--- src/rtl/otter_io_pkg.sv ---
// ============================================================================
// otter_io_pkg : register offsets, STATUS bit positions and UART TX state type
// Revision     : 1.0
// ============================================================================
`default_nettype none

package otter_io_pkg;

  localparam logic [31:0] TXDATA_OFS   = 32'd0;
  localparam logic [31:0] STATUS_OFS   = 32'd4;

  localparam int          STAT_BUSY    = 0;
  localparam int          STAT_FULL    = 1;
  localparam int          STAT_EMPTY   = 2;
  localparam int          STAT_OVF     = 3;
  localparam int          STAT_CNT_LSB = 8;

  typedef enum logic [1:0] {
    IDLE  = 2'd0,
    START = 2'd1,
    DATA  = 2'd2,
    STOP  = 2'd3
  } uart_tx_state_t;

endpackage

`default_nettype wire

--- src/rtl/iobus_uart_tx_if.sv ---
// ============================================================================
// iobus_uart_tx_if : CPU IOBUS request/response signals for one IO responder
// Revision         : 1.0
// ============================================================================
`default_nettype none

interface iobus_uart_tx_if;

  logic [31:0] iobus_addr;
  logic [31:0] iobus_out;
  logic        iobus_wr;
  logic [31:0] rd_data;
  logic        sel;

  modport master (
    output iobus_addr,
    output iobus_out,
    output iobus_wr,
    input  rd_data,
    input  sel
  );

  modport slave (
    input  iobus_addr,
    input  iobus_out,
    input  iobus_wr,
    output rd_data,
    output sel
  );

endinterface

`default_nettype wire

--- src/rtl/io_sync_fifo.sv ---
// ============================================================================
// io_sync_fifo : single-clock show-ahead FIFO; a push into a full FIFO is
//                accepted only when a pop happens on the same edge
// Revision     : 1.0
// ============================================================================
`default_nettype none

module io_sync_fifo #(
  parameter int WIDTH = 8,
  parameter int DEPTH = 8
) (
  input  logic                     clk,
  input  logic                     rst_n,
  input  logic                     push,
  input  logic                     pop,
  input  logic [WIDTH-1:0]         din,
  output logic [WIDTH-1:0]         dout,
  output logic                     full,
  output logic                     empty,
  output logic [$clog2(DEPTH):0]   count
);

  localparam int AW = $clog2(DEPTH);
  localparam logic [AW:0] FULL_CNT = (AW+1)'(DEPTH);

  logic [WIDTH-1:0] mem [DEPTH];
  logic [AW-1:0]    r_wr_ptr;
  logic [AW-1:0]    r_rd_ptr;
  logic [AW:0]      r_count;
  logic             w_do_pop;
  logic             w_do_push;

  assign full      = (r_count == FULL_CNT);
  assign empty     = (r_count == '0);
  assign count     = r_count;
  assign dout      = mem[r_rd_ptr];
  assign w_do_pop  = pop && !empty;
  assign w_do_push = push && (!full || w_do_pop);

  always_ff @(posedge clk) begin
    if (w_do_push) begin
      mem[r_wr_ptr] <= din;
    end
  end

  always_ff @(posedge clk or negedge rst_n) begin
    if (!rst_n) begin
      r_wr_ptr <= '0;
      r_rd_ptr <= '0;
      r_count  <= '0;
    end else begin
      if (w_do_push) begin
        r_wr_ptr <= r_wr_ptr + AW'(1);
      end
      if (w_do_pop) begin
        r_rd_ptr <= r_rd_ptr + AW'(1);
      end
      if (w_do_push && !w_do_pop) begin
        r_count <= r_count + (AW+1)'(1);
      end else if (w_do_pop && !w_do_push) begin
        r_count <= r_count - (AW+1)'(1);
      end
    end
  end

endmodule

`default_nettype wire

--- src/rtl/iobus_uart_tx.sv ---
// ============================================================================
// iobus_uart_tx : IOBUS-mapped UART transmitter (TXDATA/STATUS, 8N1, TX FIFO)
// Revision      : 1.0
// ============================================================================
`default_nettype none

module iobus_uart_tx
  import otter_io_pkg::*;
#(
  parameter logic [31:0] BASE_ADDR    = 32'h1100_0100,
  parameter int          CLKS_PER_BIT = 868,
  parameter int          FIFO_DEPTH   = 8
) (
  input  logic               clk,
  input  logic               rst_n,
  iobus_uart_tx_if.slave     bus,
  output logic               tx
);

  localparam int          BW          = $clog2(CLKS_PER_BIT);
  localparam int          CW          = $clog2(FIFO_DEPTH) + 1;
  localparam logic [BW-1:0] BAUD_RELOAD = BW'(CLKS_PER_BIT - 1);
  localparam logic [31:0] TX_ADDR     = BASE_ADDR + TXDATA_OFS;
  localparam logic [31:0] ST_ADDR     = BASE_ADDR + STATUS_OFS;

  logic           w_hit_tx;
  logic           w_hit_st;
  logic           w_push;
  logic           w_pop;
  logic           w_clr_ovf;
  logic           w_full;
  logic           w_empty;
  logic [7:0]     w_dout;
  logic [CW-1:0]  w_count;
  logic [31:0]    w_status;
  logic           w_unused;
  logic           r_ovf;

  uart_tx_state_t r_state, w_state_nxt;
  logic [BW-1:0]  r_baud, w_baud_nxt;
  logic [2:0]     r_bit, w_bit_nxt;
  logic [7:0]     r_shift, w_shift_nxt;
  logic           r_tx, w_tx_nxt;

  // Byte lanes are ignored: only the word address takes part in the decode.
  assign w_hit_tx  = (bus.iobus_addr[31:2] == TX_ADDR[31:2]);
  assign w_hit_st  = (bus.iobus_addr[31:2] == ST_ADDR[31:2]);
  assign w_push    = bus.iobus_wr && w_hit_tx;
  assign w_clr_ovf = bus.iobus_wr && w_hit_st && bus.iobus_out[STAT_OVF];
  assign w_unused  = ^{bus.iobus_addr[1:0], bus.iobus_out[31:8]};

  always_comb begin
    w_status                        = '0;
    w_status[STAT_BUSY]             = (r_state != IDLE);
    w_status[STAT_FULL]             = w_full;
    w_status[STAT_EMPTY]            = w_empty;
    w_status[STAT_OVF]              = r_ovf;
    w_status[STAT_CNT_LSB +: 8]     = 8'(w_count);
  end

  assign bus.sel     = w_hit_tx || w_hit_st;
  assign bus.rd_data = w_hit_st ? w_status : 32'h0;
  assign tx          = r_tx;

  io_sync_fifo #(
    .WIDTH (8),
    .DEPTH (FIFO_DEPTH)
  ) u_fifo (
    .clk   (clk),
    .rst_n (rst_n),
    .push  (w_push),
    .pop   (w_pop),
    .din   (bus.iobus_out[7:0]),
    .dout  (w_dout),
    .full  (w_full),
    .empty (w_empty),
    .count (w_count)
  );

  always_ff @(posedge clk or negedge rst_n) begin
    if (!rst_n) begin
      r_ovf <= 1'b0;
    end else if (w_push && w_full && !w_pop) begin
      r_ovf <= 1'b1;
    end else if (w_clr_ovf) begin
      r_ovf <= 1'b0;
    end
  end

  always_ff @(posedge clk or negedge rst_n) begin
    if (!rst_n) begin
      r_state <= IDLE;
      r_baud  <= '0;
      r_bit   <= '0;
      r_shift <= '0;
      r_tx    <= 1'b1;
    end else begin
      r_state <= w_state_nxt;
      r_baud  <= w_baud_nxt;
      r_bit   <= w_bit_nxt;
      r_shift <= w_shift_nxt;
      r_tx    <= w_tx_nxt;
    end
  end

  // Output register is loaded with the value for the upcoming bit period.
  always_comb begin
    w_state_nxt = r_state;
    w_baud_nxt  = r_baud;
    w_bit_nxt   = r_bit;
    w_shift_nxt = r_shift;
    w_tx_nxt    = r_tx;
    w_pop       = 1'b0;
    case (r_state)
      IDLE: begin
        w_tx_nxt = 1'b1;
        if (!w_empty) begin
          w_pop       = 1'b1;
          w_shift_nxt = w_dout;
          w_baud_nxt  = BAUD_RELOAD;
          w_state_nxt = START;
          w_tx_nxt    = 1'b0;
        end
      end
      START: begin
        if (r_baud == '0) begin
          w_state_nxt = DATA;
          w_bit_nxt   = 3'd0;
          w_baud_nxt  = BAUD_RELOAD;
          w_tx_nxt    = r_shift[0];
        end else begin
          w_baud_nxt  = r_baud - BW'(1);
        end
      end
      DATA: begin
        if (r_baud == '0) begin
          w_baud_nxt = BAUD_RELOAD;
          if (r_bit == 3'd7) begin
            w_state_nxt = STOP;
            w_tx_nxt    = 1'b1;
          end else begin
            w_bit_nxt   = r_bit + 3'd1;
            w_shift_nxt = {1'b0, r_shift[7:1]};
            w_tx_nxt    = r_shift[1];
          end
        end else begin
          w_baud_nxt = r_baud - BW'(1);
        end
      end
      STOP: begin
        if (r_baud == '0) begin
          if (!w_empty) begin
            w_pop       = 1'b1;
            w_shift_nxt = w_dout;
            w_baud_nxt  = BAUD_RELOAD;
            w_state_nxt = START;
            w_tx_nxt    = 1'b0;
          end else begin
            w_state_nxt = IDLE;
            w_tx_nxt    = 1'b1;
          end
        end else begin
          w_baud_nxt = r_baud - BW'(1);
        end
      end
      default: begin
        w_state_nxt = IDLE;
        w_tx_nxt    = 1'b1;
      end
    endcase
  end

endmodule

`default_nettype wire

--- src/flat_wrapper.sv ---
// flat-port wrapper written by rule: the top's interface ports become plain ports
module iobus_uart_tx_flat import otter_io_pkg::*;
#(
  parameter logic [31:0] BASE_ADDR    = 32'h1100_0100,
  parameter int          CLKS_PER_BIT = 868,
  parameter int          FIFO_DEPTH   = 8
)
  (clk, rst_n, tx, bus_iobus_addr, bus_iobus_out, bus_iobus_wr, bus_rd_data, bus_sel);
  iobus_uart_tx_if bus_i ();
  input  logic clk;
  input  logic rst_n;
  output logic tx;
  input wire logic [$bits(bus_i.iobus_addr)-1:0] bus_iobus_addr;
  input wire logic [$bits(bus_i.iobus_out)-1:0] bus_iobus_out;
  input wire logic [$bits(bus_i.iobus_wr)-1:0] bus_iobus_wr;
  output wire logic [$bits(bus_i.rd_data)-1:0] bus_rd_data;
  output wire logic [$bits(bus_i.sel)-1:0] bus_sel;
  assign bus_i.iobus_addr = bus_iobus_addr;
  assign bus_i.iobus_out = bus_iobus_out;
  assign bus_i.iobus_wr = bus_iobus_wr;
  assign bus_rd_data = bus_i.rd_data;
  assign bus_sel = bus_i.sel;
  iobus_uart_tx #(.BASE_ADDR(BASE_ADDR), .CLKS_PER_BIT(CLKS_PER_BIT), .FIFO_DEPTH(FIFO_DEPTH)) u_core (.clk(clk), .rst_n(rst_n), .bus(bus_i), .tx(tx));
endmodule
--- config.mk ---
export PLATFORM = asap7
export DESIGN_NAME = iobus_uart_tx_flat
export DESIGN_NICKNAME = d
export VERILOG_FILES = /design/src/rtl/otter_io_pkg.sv /design/src/rtl/iobus_uart_tx_if.sv /design/src/rtl/io_sync_fifo.sv /design/src/rtl/iobus_uart_tx.sv /design/src/flat_wrapper.sv
export SDC_FILE = /design/constraint.sdc
export NUM_CORES = 1
export LEC_CHECK = 0
export ABC_CLOCK_PERIOD_IN_PS = 396
export BUFFER_PORTS_ARGS = -buffer_cell BUFx2_ASAP7_75t_R
export CAP_MARGIN = 10
export CELL_PAD_IN_SITES_DETAIL_PLACEMENT = 0
export CELL_PAD_IN_SITES_GLOBAL_PLACEMENT = 1
export CORE_MARGIN = 0.5
export CORE_UTILIZATION = 45
export CORNER = BC
export DETAILED_ROUTE_END_ITERATION = 10
export PLACE_DENSITY = 0.86
export SYNTH_ARGS = -nofsm -noshare
export SYNTH_HDL_FRONTEND = slang
export SYNTH_SLANG_ARGS = --single-unit
--- constraint.sdc ---
# times in ps, capacitances in fF
create_clock -name clk -period 396 [get_ports clk]
set_input_delay 79.2 -clock clk [delete_from_list [all_inputs] [get_ports clk]]
set_output_delay 79.2 -clock clk [all_outputs]
set_load 2 [all_outputs]
== Word level (Yosys, flattened, before mapping) ==
Memory sizes are Yosys's and may differ from the RTL's.
Cells that the tools add are included.

* Logic and storage cells: 94
* Output and inout bits: 34
* Bits in latches: 0
* Memory bits (writable): 64
* Register bits: 35
* Bits in read-only memories: 0
* Memories: 1
* Bits of input ports: 67

* $add $sub $neg: 6
* Reductions and logical operators: 29
* Bitwise gates (word level): 0
* Equal/unequal tests: 13
* Magnitude comparators: 0
* Shift-type cells: 0
* Multiply operators: 0
* Divide/modulo/power cells: 0
* Mux-type cells: 36

{| class="wikitable"
|+ Memory list
! memory !! words !! bits a word !! rd ports !! clocked after Yosys merged registers in !! wr ports !! RTL line !! RTL
|-
| u_core.u_fifo.mem || 8 || 8 || 1 || 0 || 1 || io_sync_fifo.sv:26 || <nowiki>logic [WIDTH-1:0] mem [DEPTH];</nowiki>
|}

{| class="wikitable"
|+ Operator list
! operator !! number
|-
| $eq 30x27->1 const B || 2
|-
| $mux 8 || 4
|-
| $mux 10 || 3
|-
| $pmux 10 s3 || 1
|-
| $pmux 8 s3 || 1
|-
| $mux 1 || 12
|-
| $mux 12 || 1
|-
| $logic_not 10->1 || 1
|-
| $mux 2 || 5
|-
| $sub 10x1->10 const B || 1
|-
| $add 3x1->3 const B || 3
|-
| $logic_and 1x1->1 || 9
|-
| $mux 3 || 3
|-
| $mux 4 || 2
|-
| $ne 2x1->1 const B || 4
|-
| $pmux 2 s4 || 1
|-
| $reduce_and 4->1 || 2
|-
| $reduce_bool 2->1 || 4
|-
| $pmux 3 s2 || 1
|-
| $logic_not 1->1 || 5
|-
| $reduce_and 5->1 || 1
|-
| $add 4x1->4 const B || 1
|-
| $eq 2x2->1 const B || 2
|-
| $eq 4x4->1 const B || 1
|-
| other kinds (12) || 14
|}

== Depth between registers and ports, before layout ==
Gate-level depths: netlist (run 1).

* Depth after elaboration: 11
* Mapped depth: 11
* Mapped depth without buffers: 9

== Cells and area by module ==
From an unflattened synthesis (run 1), not the netlist that was laid out.

* Cell total of the unflattened synthesis: 661
* Area total of the unflattened synthesis: 84.593 um^2

{| class="wikitable"
|+ By module, submodules not included
! module !! area each (um^2) !! cells an instance !! times used !! sequential area each (um^2)
|-
| io_sync_fifo || 55.594 || 441 || 1 || 22.453
|-
| iobus_uart_tx || 29.000 || 220 || 1 || 9.477
|}

== Least setup slack after synthesis (run 1) ==
Ideal clock, no wire load.

* Path type: input to register
* From: input bus_iobus_addr[14]
* To: register u_core.u_fifo.r_count[2], in the netlist u_core.u_fifo.count[2]
* Arrival time: 296.1 ps
* Buffers on the path: 0
* Data required time: 381.3 ps
* Setup slack: 85.3 ps
* Setup time: 14.7 ps
* Stages: 9
* Cell sequence: OR4x1 OR5x1 OR3x1 OR2x4 OR3x1 FAx1 OR4x1 OA21x2 XOR2x2

* Word-level cells in the longest chain between the ends: 6
* Elaborated cells on any way between the ends: 8
* Those cells by class: eq/ne (1); mux (1); reduce/logical (6)

{| class="wikitable"
|+ Ends and longest elaborated chain
! element !! RTL line !! RTL
|-
| from (decl) || flat_wrapper.sv:13 || <nowiki>input wire logic [$bits(bus_i.iobus_addr)-1:0] bus_iobus_addr;</nowiki>
|-
| $eq 30x27->1 * || iobus_uart_tx.sv:46 || <nowiki>assign w_hit_tx = (bus.iobus_addr[31:2] == TX_ADDR[31:2]);</nowiki>
|-
| $logic_and 1x1->1 * || iobus_uart_tx.sv:48 || <nowiki>assign w_push = bus.iobus_wr && w_hit_tx;</nowiki>
|-
| $logic_and 1x1->1 * || io_sync_fifo.sv:38 || <nowiki>assign w_do_push = push && (!full || w_do_pop);</nowiki>
|-
| $logic_not 1->1 || io_sync_fifo.sv:60 || <nowiki>end else if (w_do_pop && !w_do_push) begin</nowiki>
|-
| $logic_and 1x1->1 || io_sync_fifo.sv:60 ||
|-
| $reduce_bool 2->1 (no line) || -- ||
|-
| to (signal assigned) || io_sync_fifo.sv:59 || <nowiki>r_count <= r_count + (AW+1)'(1);</nowiki>
|-
| to (signal assigned) || io_sync_fifo.sv:61 || <nowiki>r_count <= r_count - (AW+1)'(1);</nowiki>
|-
| to (decl) || io_sync_fifo.sv:29 || <nowiki>logic [AW:0] r_count;</nowiki>
|}

Mark *: on every way between the ends. The rest lies on a longest branch, timed or not.
A chain may end at the register's enable or synchronous reset.

== Final worst setup path (run 1) ==
* From: input bus_iobus_addr[4]
* To: output bus_rd_data[10]

* Word-level cells in the longest chain between the ends: 2

{| class="wikitable"
|+ Ends and longest elaborated chain
! element !! RTL line !! RTL
|-
| $eq 30x27->1 || iobus_uart_tx.sv:47 || <nowiki>assign w_hit_st = (bus.iobus_addr[31:2] == ST_ADDR[31:2]);</nowiki>
|-
| $mux 12 || iobus_uart_tx.sv:62 || <nowiki>assign bus.rd_data = w_hit_st ? w_status : 32'h0;</nowiki>
|-
| to (decl) || flat_wrapper.sv:16 || <nowiki>output wire logic [$bits(bus_i.rd_data)-1:0] bus_rd_data;</nowiki>
|}

No other way between the ends.

==> results of run 1 <==
==> cells by family (layout without fill, tap and decap cells) <==
logic type / after synthesis / count (layout) / synth area share
other: 2 / 59 / 0.00111
DFF: 99 / 99 / 0.405
adders and majority gates: 1 / 1 / 0.00259
and+or+nand+nor: 209 / 209 / 0.240
xor gates and xnor gates: 11 / 11 / 0.0224
AOI/OAI and AO/OA: 161 / 161 / 0.219
buffers and inverters: 116 / 120 / 0.110
==> path summary, 6_finish.rpt <==
path,slack (ps),start,to,cells after the start
worst max-delay path,72,bus_iobus_addr[4],bus_rd_data[10],8
worst min-delay path,40,u_core.tx$_DFFE_PN1P_,u_core.tx$_DFFE_PN1P_,1
worst max register to register,87,u_core.r_state[0]$_DFFE_PN0P_,u_core.u_fifo.mem[4][5]$_DFFE_PP_,7
worst min register to register,40,u_core.tx$_DFFE_PN1P_,u_core.tx$_DFFE_PN1P_,1
max in group asynchronous,302,rst_n,u_core.tx$_DFFE_PN1P_,1
min in group asynchronous,48,rst_n,u_core.r_bit[2]$_DFFE_PN0P_,1
==> power by group <==
| group | internal, mW | switching (mW) |
|---|---|---|
| Combinational | 0.00758 | 0.0161 |
| Clock | 0.107 | 0.133 |
| Sequential | 0.337 | 0.00000000306 |
==> metrics by stage <==
stage               utilization  worst slack (ps)  std cells
floorplan                     -              85.3        656
global placement          0.478              59.9        741
detailed placement        0.478              57.6        741
CTS                       0.490              71.9        756
global route              0.490              66.3        756
finish                    0.490              72.1        756
==> worst max-delay path: stages <==
cell	delay (ps)
BUFx2	11
OR4x1	25
OR5x1	33
OR3x2	29
NOR2x1	25
NAND2x1	16
NOR2x1	9
BUFx2	16
==> cell usage after synthesis, types with 2 or more instances <==
cell,count
NOR2x1,19
INVx1,53
BUFx2,48
XOR2x2,3
AOI21x1,6
DFFHQNx1,64
AND4x1,3
XNOR2x2,8
OAI21x1,12
NAND2x1,100
BUFx6f,8
BUFx12f,6
OR3x4,3
OR3x1,18
OA21x2,75
AND2x2,16
OR5x1,3
AND3x1,23
AO21x1,31
OR4x1,11
OAI22x1,2
AO221x1,4
AO32x1,2
OR2x2,8
OA211x2,25
DFFASRHQNx1,35
==> cell type report <==
type                            instances  area [um^2]  area share
Inverter                               53         2.32      0.0277
Multi-Input combinational cell        382         38.1       0.455
Clock buffer                           12         1.59      0.0190
Sequential cell                        99         31.9       0.381
Timing Repair Buffer                   52         3.82      0.0456
Clock inverter                          3        0.554     0.00662
Tie cell                               59         2.58      0.0308
Tap cell                               96         2.80      0.0334
==> registers in the layout, indices dropped and copies added (netlist names) <==
| signal | count |
|---|---|
| u_core.r_baud | 10 |
| u_core.u_fifo.r_rd_ptr | 3 |
| u_core.r_ovf | 1 |
| u_core.r_state | 2 |
| u_core.tx | 1 |
| u_core.r_shift | 8 |
| u_core.r_bit | 3 |
| u_core.u_fifo.count | 4 |
| u_core.u_fifo.mem | 64 |
| u_core.u_fifo.r_wr_ptr | 3 |
==> cells in the final DEF, fill, tap and decap left out, drive strengths merged <==
cell type,Yosys,layout
AND2,16,16
AND3,23,23
AND4,3,3
AND5,1,1
AO21,31,31
AO211,1,1
AO22,1,1
AO221,4,4
AO31,1,1
AO32,2,2
AOI21,6,6
AOI211,1,1
BUF,63,64
CKINVDC,0,1
DFFASRHQN,35,35
DFFHQN,64,64
FA,1,1
INV,53,55
NAND2,100,100
NAND3,1,1
NOR2,19,19
OA21,75,75
OA211,25,25
OAI21,12,12
OAI22,2,2
OR2,9,9
OR3,22,22
OR4,12,12
OR5,3,3
TIEHI,1,35
TIELO,1,24
XNOR2,8,8
XOR2,3,3
==> metal layers <==
metal	track usage	up-vias	wire (um)
M1	-	2026	-
M2	0.188	2819	531
M3	0.175	237	677
M4	0.0245	75	77
M5	0.0284	0	72
M6	0	0	0
M7	0	-	0
==> flow_summary_export.csv, run 1 <==
group,metric,value,unit
yosys,ys_ff_latch,99,
clocking,cts_made_buffers,9,
drt,drt_iter0_drc,89,
drt,first_pass_iters,2,
yosys,synth_cell_type_count,39,
yosys,synth_area,78.8,um^2
drt,drc_errors,0,
final_layout,final_nets,724,
yosys,yosys-top-cells-area,"DFFHQNx1 (24%), DFFASRHQNx1 (17%), NAND2x1 (11%)",
worst_setup_path,worstPathArrival,245,ps
drt,wl_per_cell,1.80,um
final_layout,n_antenna_cell,0,
drt,drt-total-wl,1.36,mm
sta,period_share,0.818,
worst_setup_path,required,317,ps
clocking,clkLatencyLatePin,50,ps
clocking,clock-sinks,99,
global_routing,grt_pass1_wl,2.19,mm
pwr,vdd_drop_max,2.65,mV
sta,hold_violations,0,
clocking,cts_tree,"done",
clocking,post-cts-setup-buffers,0,
worst_setup_path,cp-end-kind,"primary output",
run,maxCapViolCount,0,
drt,via_per_inst,6.82,
place,routabilityCongestion,0.564,
clocking,h-tree-depth,3,
drt,drt.antenna.violating_nets,0,
floorplanning,placementRows,48,
global_routing,overflow,0,
clocking,hold_buffers,0,
yosys,yosysTopAreaCell,"DFFHQNx1",
pwr,p_per_area,7180,nW/um^2
yosys,async_flop_share,0.354,
global_routing,grtUsageTotal,0.0853,
worst_setup_path,cp_max_fo,9,
pwr,finalPower,0.601,mW
clocking,clk_pin_slew,22,ps
sta,slew_headroom,0.630,
final_layout,drive_gt1_frac,0.318,
yosys,yosysTopAreaCellShare,0.237,
global_routing,grt_pass1_vias,4837,
status,status,"finished clean",
place,dp_hpwl,938,um
yosys,ys_seq_area_frac,0.405,
sta,fmax,3090,MHz
sta,finalSetupTns,0,ps
sta,rsz0062_at_grt,"false",
floorplanning,num_io_pins,101,
clocking,ctsResizeCount,0,
sta,drv_slew,0,
sta,worst_pin_slew,118,ps
worst_setup_path,crit_type,"input port to primary output",
sta,timing.hold.ws,39.9,ps
floorplanning,initial_utilization,0.461,
floorplanning,dieArea,202,um^2
drt,vias,5157,
floorplanning,dieWidth,14.2,um
sta,finalSetupViolCount,0,
yosys,synth_cells,599,
global_routing,grt_max_degree,44,
yosys,synth_flop_cell,"DFFHQNx1",
floorplanning,coreArea,171,um^2
sta,fin_crit,324,ps
final_layout,area_growth,6.26,%
pwr,cellLeakagePower,54.4,nW
place,port_buffers,50,
place,dpl_cell_area,81.6,um^2
worst_setup_path,startpoint_type,"input port",
yosys,ys_warn_count,1,
final_layout,post-route-cell-area,83.7,um^2
sta,finClkSkew,3.81,ps
yosys,avgSynthCellArea,0.132,um^2
clocking,clockBufferDepth,2,
worst_hold_path,hp-class,"flip-flop to flip-flop",
floorplanning,die_y,14.2,um
final_layout,n_fill_cell,891,
clocking,clock-root-buffer,"BUFx4",
No activity file was read; power rests on OpenSTA's default activity.
==> inputs of run 2 (changes only) <==
--- a/config.mk
+++ b/config.mk
@@ -5,16 +5,16 @@
 export SDC_FILE = /design/constraint.sdc
 export NUM_CORES = 1
 export LEC_CHECK = 0
-export ABC_CLOCK_PERIOD_IN_PS = 396
+export ABC_CLOCK_PERIOD_IN_PS = 260
 export BUFFER_PORTS_ARGS = -buffer_cell BUFx2_ASAP7_75t_R
 export CAP_MARGIN = 10
 export CELL_PAD_IN_SITES_DETAIL_PLACEMENT = 0
 export CELL_PAD_IN_SITES_GLOBAL_PLACEMENT = 1
 export CORE_MARGIN = 0.5
-export CORE_UTILIZATION = 45
+export CORE_UTILIZATION = 41
 export CORNER = BC
 export DETAILED_ROUTE_END_ITERATION = 10
-export PLACE_DENSITY = 0.86
+export PLACE_DENSITY = 0.82
 export SYNTH_ARGS = -nofsm -noshare
 export SYNTH_HDL_FRONTEND = slang
 export SYNTH_SLANG_ARGS = --single-unit
==> constraint.sdc (replaced) <==
# times in ps, capacitances in fF
create_clock -name clk -period 260 [get_ports clk]
set_input_delay 52 -clock clk [delete_from_list [all_inputs] [get_ports clk]]
set_output_delay 52 -clock clk [all_outputs]
set_load 2 [all_outputs]
==> flow_summary_export.csv, run 2 (synthesized netlist as in run 1, its figures left out) <==
group,metric,value,unit
status,status,"finished clean",
sta,rsz0062_at_grt,"false",
clocking,clkLatencyLatePin,51,ps
clocking,clock-root-buffer,"BUFx4",
final_layout,largest_reg_flops,64,
place,port_buffers,50,
final_layout,largestRegisters,"u_core.u_fifo.mem x64, u_core.r_baud x10, u_core.r_shift x8",
sta,slew_headroom,0.623,
drt,drc_errors,0,
drt,first_pass_iters,4,
final_layout,area_growth,11.3,%
sta,hold_violations,0,
floorplanning,initial_utilization,0.415,
global_routing,grt_max_degree,38,
global_routing,grtUsageTotal,0.0815,
drt,drt-total-wl,1.44,mm
floorplanning,placementRows,51,
worst_setup_path,crit_type,"input port to primary output",
global_routing,grt_pass1_wl,2.36,mm
sta,fmax,3900,MHz
place,routabilityCongestion,0.547,
clocking,cts_made_buffers,9,
drt,m3_length,754,um
clocking,hold_buffers,0,
final_layout,final_cell_mix,"NAND2x1 (87), OA21x2 (75), DFFHQNx1 (64), INVx1 (53), BUFx2 (52)",
final_layout,n_fill_cell,969,
place,place_inst,775,
clocking,clk_pin_slew,22,ps
sta,finalSetupTns,0,ps
place,dp_hpwl,994,um
clocking,cts_tree,"done",
worst_setup_path,required,208,ps
sta,worst_pin_slew,121,ps
drt,vias,5310,
global_routing,overflow,0,
worst_setup_path,cp-end-kind,"primary output",
worst_hold_path,hp-class,"input port to async pin",
final_layout,final_nets,753,
worst_setup_path,cp_max_fo,4,
drt,via_per_inst,6.70,
clocking,clock-sinks,99,
floorplanning,num_io_pins,101,
sta,period_share,0.986,
worst_setup_path,rrSetupSlack,15,ps
drt,wl_m4,86,um
pwr,cellLeakagePower,60.8,nW
pwr,vdd_drop_max,4.00,mV
final_layout,stdcell_count,792,
global_routing,grt_pass1_vias,5116,
drt,drt.antenna.violating_nets,0,
floorplanning,die_y,14.9,um
drt,drt_iter0_drc,61,
floorplanning,coreArea,190,um^2
floorplanning,dieWidth,14.9,um
run,maxCapViolCount,0,
final_layout,top_register,"u_core.u_fifo.mem",
clocking,clockBufferDepth,2,
worst_setup_path,worstPathArrival,204,ps
floorplanning,dieArea,221,um^2
sta,fin_crit,256,ps
pwr,p_per_area,9990,nW/um^2
sta,finalSetupViolCount,0,
final_layout,drive_gt1_frac,0.370,
clocking,h-tree-depth,3,
final_layout,final_common_cell,"NAND2x1",
sta,drv_slew,0,
worst_setup_path,startpoint_type,"input port",
drt,wl_m2,545,um
final_layout,n_antenna_cell,0,
drt,wl_per_cell,1.82,um
sta,finClkSkew,4.69,ps
==> run 2: cell types whose count changed in the layout (fill, tap and decap cells not counted), moves of 2 or more <==
cell     before  now
INVx5         0    2
BUFx6f        0   11
OR3x1        18   16
BUFx2        50   52
NAND2x1     100   87
BUFx4f        2    0
NAND2x2       0   13
OR3x2         1    3
BUFx3         2   19
==> run 2: final timing paths <==
path	startpoint	cells after the start	endpoint
worst max-delay path	bus_iobus_addr[16]	7	bus_rd_data[9]
worst min-delay path	rst_n	1	u_core.r_bit[1]$_DFFE_PN0P_
worst max register to register	u_core.r_baud[5]$_DFF_PN0_	8	u_core.u_fifo.mem[5][5]$_DFFE_PP_
worst min register to register	u_core.r_shift[7]$_DFFE_PN0P_	1	u_core.r_shift[7]$_DFFE_PN0P_
max in group asynchronous	rst_n	1	u_core.tx$_DFFE_PN1P_
min in group clk	bus_iobus_out[2]	2	u_core.u_fifo.mem[6][2]$_DFFE_PP_
==> run 2: area by class of cell <==
type	count	area [um^2]	share of cell area
well taps	102	2.97	0.0339
multi-input cells	383	39.1	0.446
flip-flops and latches	99	31.9	0.364
clock inverters	5	0.787	0.00898
tie cells	59	2.58	0.0294
repair buffers	80	6.91	0.0788
inverters	53	2.32	0.0264
clock buffers	11	1.06	0.0121
==> run 2: worst max-delay path, cell delays in order <==
cell    delay (ps)
BUFx2           11
OR4x1           28
OR3x4           33
OR3x2           30
NOR2x1          16
AND3x1          19
BUFx2           15
==> run 2: power by group <==
group / internal, mW / switching [mW] / total, mW / leakage (nW)
Sequential: 0.514 / 0.00000000484 / 0.514 / 12.0
Combinational: 0.0123 / 0.0251 / 0.0374 / 47.5
Clock: 0.112 / 0.213 / 0.325 / 1.25
Total: 0.638 / 0.238 / 0.876 / 60.8
==> run 2: per-layer routing <==
metal / part of all wire / GRT usage / up-vias
M7: 0 / 0 / -
M6: 0 / 0 / 0
M5: 0.036 / 0.0270 / 0
M4: 0.060 / 0.0183 / 76
M3: 0.52 / 0.175 / 252
M2: 0.38 / 0.175 / 2896
M1: - / - / 2086
==> run 2: repair_timing <==
action | 4_1_cts | 5_1_grt
endpoints found under the setup margin | 5 | 3
setup buffers | 0 | 0
gates cloned | 0 | 1
resized for setup | 1 | 3
==> run 2: metrics by stage <==
step	area [um^2]	hold WS [ps]	utilization	total power [mW]	setup slack [ps]
floorplan	82.1	26.2	-	0.556	-10.5
global placement	85.5	39.4	0.451	0.571	-21.3
detailed placement	85.5	40.4	0.451	0.572	-23.6
CTS	87.5	21.0	0.461	0.879	2.57
global route	87.7	19.8	0.462	0.897	0.0608
finish	87.7	21.3	0.462	0.876	3.58
==> inputs of run 3 (changes only) <==
--- a/config.mk
+++ b/config.mk
@@ -6,7 +6,7 @@
 export NUM_CORES = 1
 export LEC_CHECK = 0
 export ABC_CLOCK_PERIOD_IN_PS = 260
-export BUFFER_PORTS_ARGS = -buffer_cell BUFx2_ASAP7_75t_R
+export BUFFER_PORTS_ARGS = -buffer_cell BUFx4_ASAP7_75t_R
 export CAP_MARGIN = 10
 export CELL_PAD_IN_SITES_DETAIL_PLACEMENT = 0
 export CELL_PAD_IN_SITES_GLOBAL_PLACEMENT = 1
@@ -14,7 +14,10 @@
 export CORE_UTILIZATION = 41
 export CORNER = BC
 export DETAILED_ROUTE_END_ITERATION = 10
+export MAX_ROUTING_LAYER = M5
 export PLACE_DENSITY = 0.82
 export SYNTH_ARGS = -nofsm -noshare
 export SYNTH_HDL_FRONTEND = slang
+export SYNTH_HIERARCHICAL = 1
+export SYNTH_MINIMUM_KEEP_SIZE = 0
 export SYNTH_SLANG_ARGS = --single-unit
==> flow_summary_export.csv, run 3 <==
group,metric,value,unit
sta,period_share,1.02,
sta,slew_headroom,0.694,
clocking,clockBufferDepth,2,
pwr,p_per_area,9650,nW/um^2
drt,vias,5899,
global_routing,grtUsageTotal,0.113,
final_layout,area_growth,15.5,%
place,dp_hpwl,1.16,mm
clocking,h-tree-depth,3,
floorplanning,coreArea,205,um^2
final_layout,final_common_cell,"INVx1",
clocking,cts_tree,"done",
clocking,clock-root-buffer,"BUFx4",
status,violations,"setup timing",
pwr,cellLeakagePower,68.5,nW
worst_hold_path,hp-class,"input port to async pin",
sta,timing.final.ws_setup,-5.88,ps
place,dpl_cell_area,93.5,um^2
yosys,synth_cell_type_count,49,
clocking,clock-sinks,99,
sta,finalSetupViolCount,7,
final_layout,final_nets,836,
yosys,synth_common_cells,"INVx1 (85), DFFHQNx1 (64), AND3x1 (62)",
floorplanning,initial_utilization,0.413,
sta,finalSetupTns,-10.8,ps
yosys,yosysTopAreaCell,"DFFHQNx1",
yosys,ys_seq_area_frac,0.377,
drt,wl_per_cell,1.85,um
worst_setup_path,required,307,ps
drt,wl_m2,640,um
final_layout,post-route-cell-area,97.7,um^2
drt,drt-total-wl,1.63,mm
yosys,yosysTopAreaCellShare,0.221,
yosys,synth_flop_cell,"DFFHQNx1",
drt,first_pass_iters,4,
status,status,"finished with violations",
sta,rsz0062_at_grt,"true",
drt,m3_length,841,um
pwr,vdd_drop_max,6.00,mV
yosys,synth_cells,661,
sta,timing.hold.ws,8.82,ps
global_routing,grt_max_degree,36,
yosys,ys_ff_latch,99,
drt,drt.antenna.violating_nets,0,
floorplanning,placementRows,53,
run,maxCapViolCount,0,
final_layout,final_cell_mix,"INVx1 (83), DFFHQNx1 (64), AND3x1 (62), BUFx4 (59), NAND2x1 (53)",
final_layout,drive_gt1_frac,0.361,
yosys,yosysMostFrequentCell,"INVx1",
global_routing,grt_pass1_vias,5769,
yosys,ys_warn_count,34,
pwr,finalPower,0.942,mW
sta,fin_crit,266,ps
yosys,synth_area,84.6,um^2
worst_setup_path,reg2reg_depth,12,
yosys,async_flop_share,0.354,
worst_setup_path,worstPathArrival,313,ps
final_layout,utilization,0.477,
worst_setup_path,crit_type,"flip-flop to flip-flop",
drt,via_per_inst,6.71,
global_routing,overflow,0,
sta,drv_slew,0,
place,routabilityCongestion,0.617,
final_layout,n_antenna_cell,0,
floorplanning,dieWidth,15.4,um
place,port_buffers,50,
sta,fmax,3760,MHz
worst_setup_path,startpoint_type,"flip-flop",
sta,finClkSkew,4.19,ps
global_routing,grt_pass1_wl,2.66,mm
drt,wl_m4,87,um
floorplanning,die_y,15.4,um
floorplanning,num_io_pins,101,
drt,drc_errors,0,
drt,drt_iter0_drc,111,
clocking,cts_made_buffers,9,
final_layout,largest_reg_flops,64,
worst_setup_path,cp_max_fo,3,
final_layout,top_register,"u_core/u_fifo/mem",
final_layout,largestRegisters,"u_core/u_fifo/mem x64, u_core/r_baud x10, u_core/r_shift x8",
clocking,clk_pin_slew,27,ps
clocking,clkLatencyLatePin,52,ps
worst_setup_path,cp-end-kind,"flip-flop",
floorplanning,dieArea,236,um^2
yosys,avgSynthCellArea,0.128,um^2
sta,worst_pin_slew,97.8,ps
yosys,yosys-top-cells-area,"DFFHQNx1 (22%), DFFASRHQNx1 (16%), AND3x1 (6.4%)",
sta,hold_violations,0,
==> run 3: cell types whose count changed in the layout (fill, tap and decap cells not counted), sizes merged, moves of 3 or more <==
cell     before  now
NOR2         20   17
AND2         16   22
AND4          3    9
OA221         0    7
AO21         31   80
AND3         23   64
AND5          1    4
NAND2       100   58
AO221         4    1
BUF          91  112
AOI22         0    7
OA21         75   37
CKINVDC       1    6
INV          57   86
==> run 3: logic make-up after synthesis <==
group	after synthesis	synth area share
buffers and inverters	149	0.117
flip-flops	99	0.377
AO/OA/AOI/OAI	182	0.240
AND/OR/NAND/NOR	216	0.241
adder cells (fa/ha/maj)	1	0.00241
other	3	0.00155
XOR/XNOR	11	0.0210
==> run 3: area by class of cell <==
cell class                 count  area (um^2)
clock buffer                   9        0.919
tie                           59         2.58
tap                          106         3.09
sequential                    99         31.9
timing repair buffer         103         10.2
inverter                      85         3.78
clock inverter                 7         2.20
fill                        1024          107
multi-input combinational    411         43.0
==> run 3: critical path: stages, from the launching register on <==
cell and delay (ps):
DFFASRHQNx1 48, AND4x2 30, AND3x4 21, OAI21x1 11, INVx2 12, INVx4 5, AO21x1 16, NAND2x1 14
FAx1 18, BUFx3 19, OR4x1 26, AND4x1 14, OR4x1 26
==> run 3: what timing repair did <==
action | in CTS | in global routing
gates resized for setup | 1 | 9
setup endpoints to repair | 7 | 23
cloned | 0 | 4
pin swaps | 5 | 3
hold buffers | 0 | 0
setup buffers | 2 | 4
==> run 3: final timing paths <==
| check | start | end | slack, ps |
|---|---|---|---|
| max in group asynchronous | rst_n | u_core/tx$_DFFE_PN1P_ | 216 |
| min | rst_n | u_core/r_baud[3]$_DFF_PN0_ | 9 |
| max reg2reg | u_core/r_baud[5]$_DFF_PN0_ | u_core/u_fifo/count[2]$_DFFE_PN0P_ | -6 |
| min reg2reg | u_core/r_bit[2]$_DFFE_PN0P_ | u_core/r_bit[2]$_DFFE_PN0P_ | 41 |
| min in group clk | bus_iobus_out[4] | u_core/u_fifo/mem[0][4]$_DFFE_PP_ | 23 |
| max | u_core/r_baud[5]$_DFF_PN0_ | u_core/u_fifo/count[2]$_DFFE_PN0P_ | -6 |
==> run 3: per-layer routing <==
metal  part of all wire  global-route usage  up-vias
M7                    0                   -        -
M6                    0                   -        0
M5                0.035              0.0267        0
M4                0.054              0.0172       73
M3                 0.52               0.182      240
M2                 0.39               0.195     3211
M1                    -                   -     2375
==> run 3: per-stage QoR <==
stage          std cells  setup slack, ps
2_1_floorplan        717            -50.3
6_report             879            -5.88
5_1_grt              879            -12.0
4_1_cts              871            -8.27
3_5_place_dp         853            -17.0
3_3_place_gp         853            -14.5
==> run 3: power breakdown <==
group	switching [mW]	internal, mW	total, mW
Combinational	0.0265	0.0207	0.0472
Sequential	0.00000000233	0.513	0.513
Clock	0.260	0.122	0.382
Total	0.286	0.656	0.942
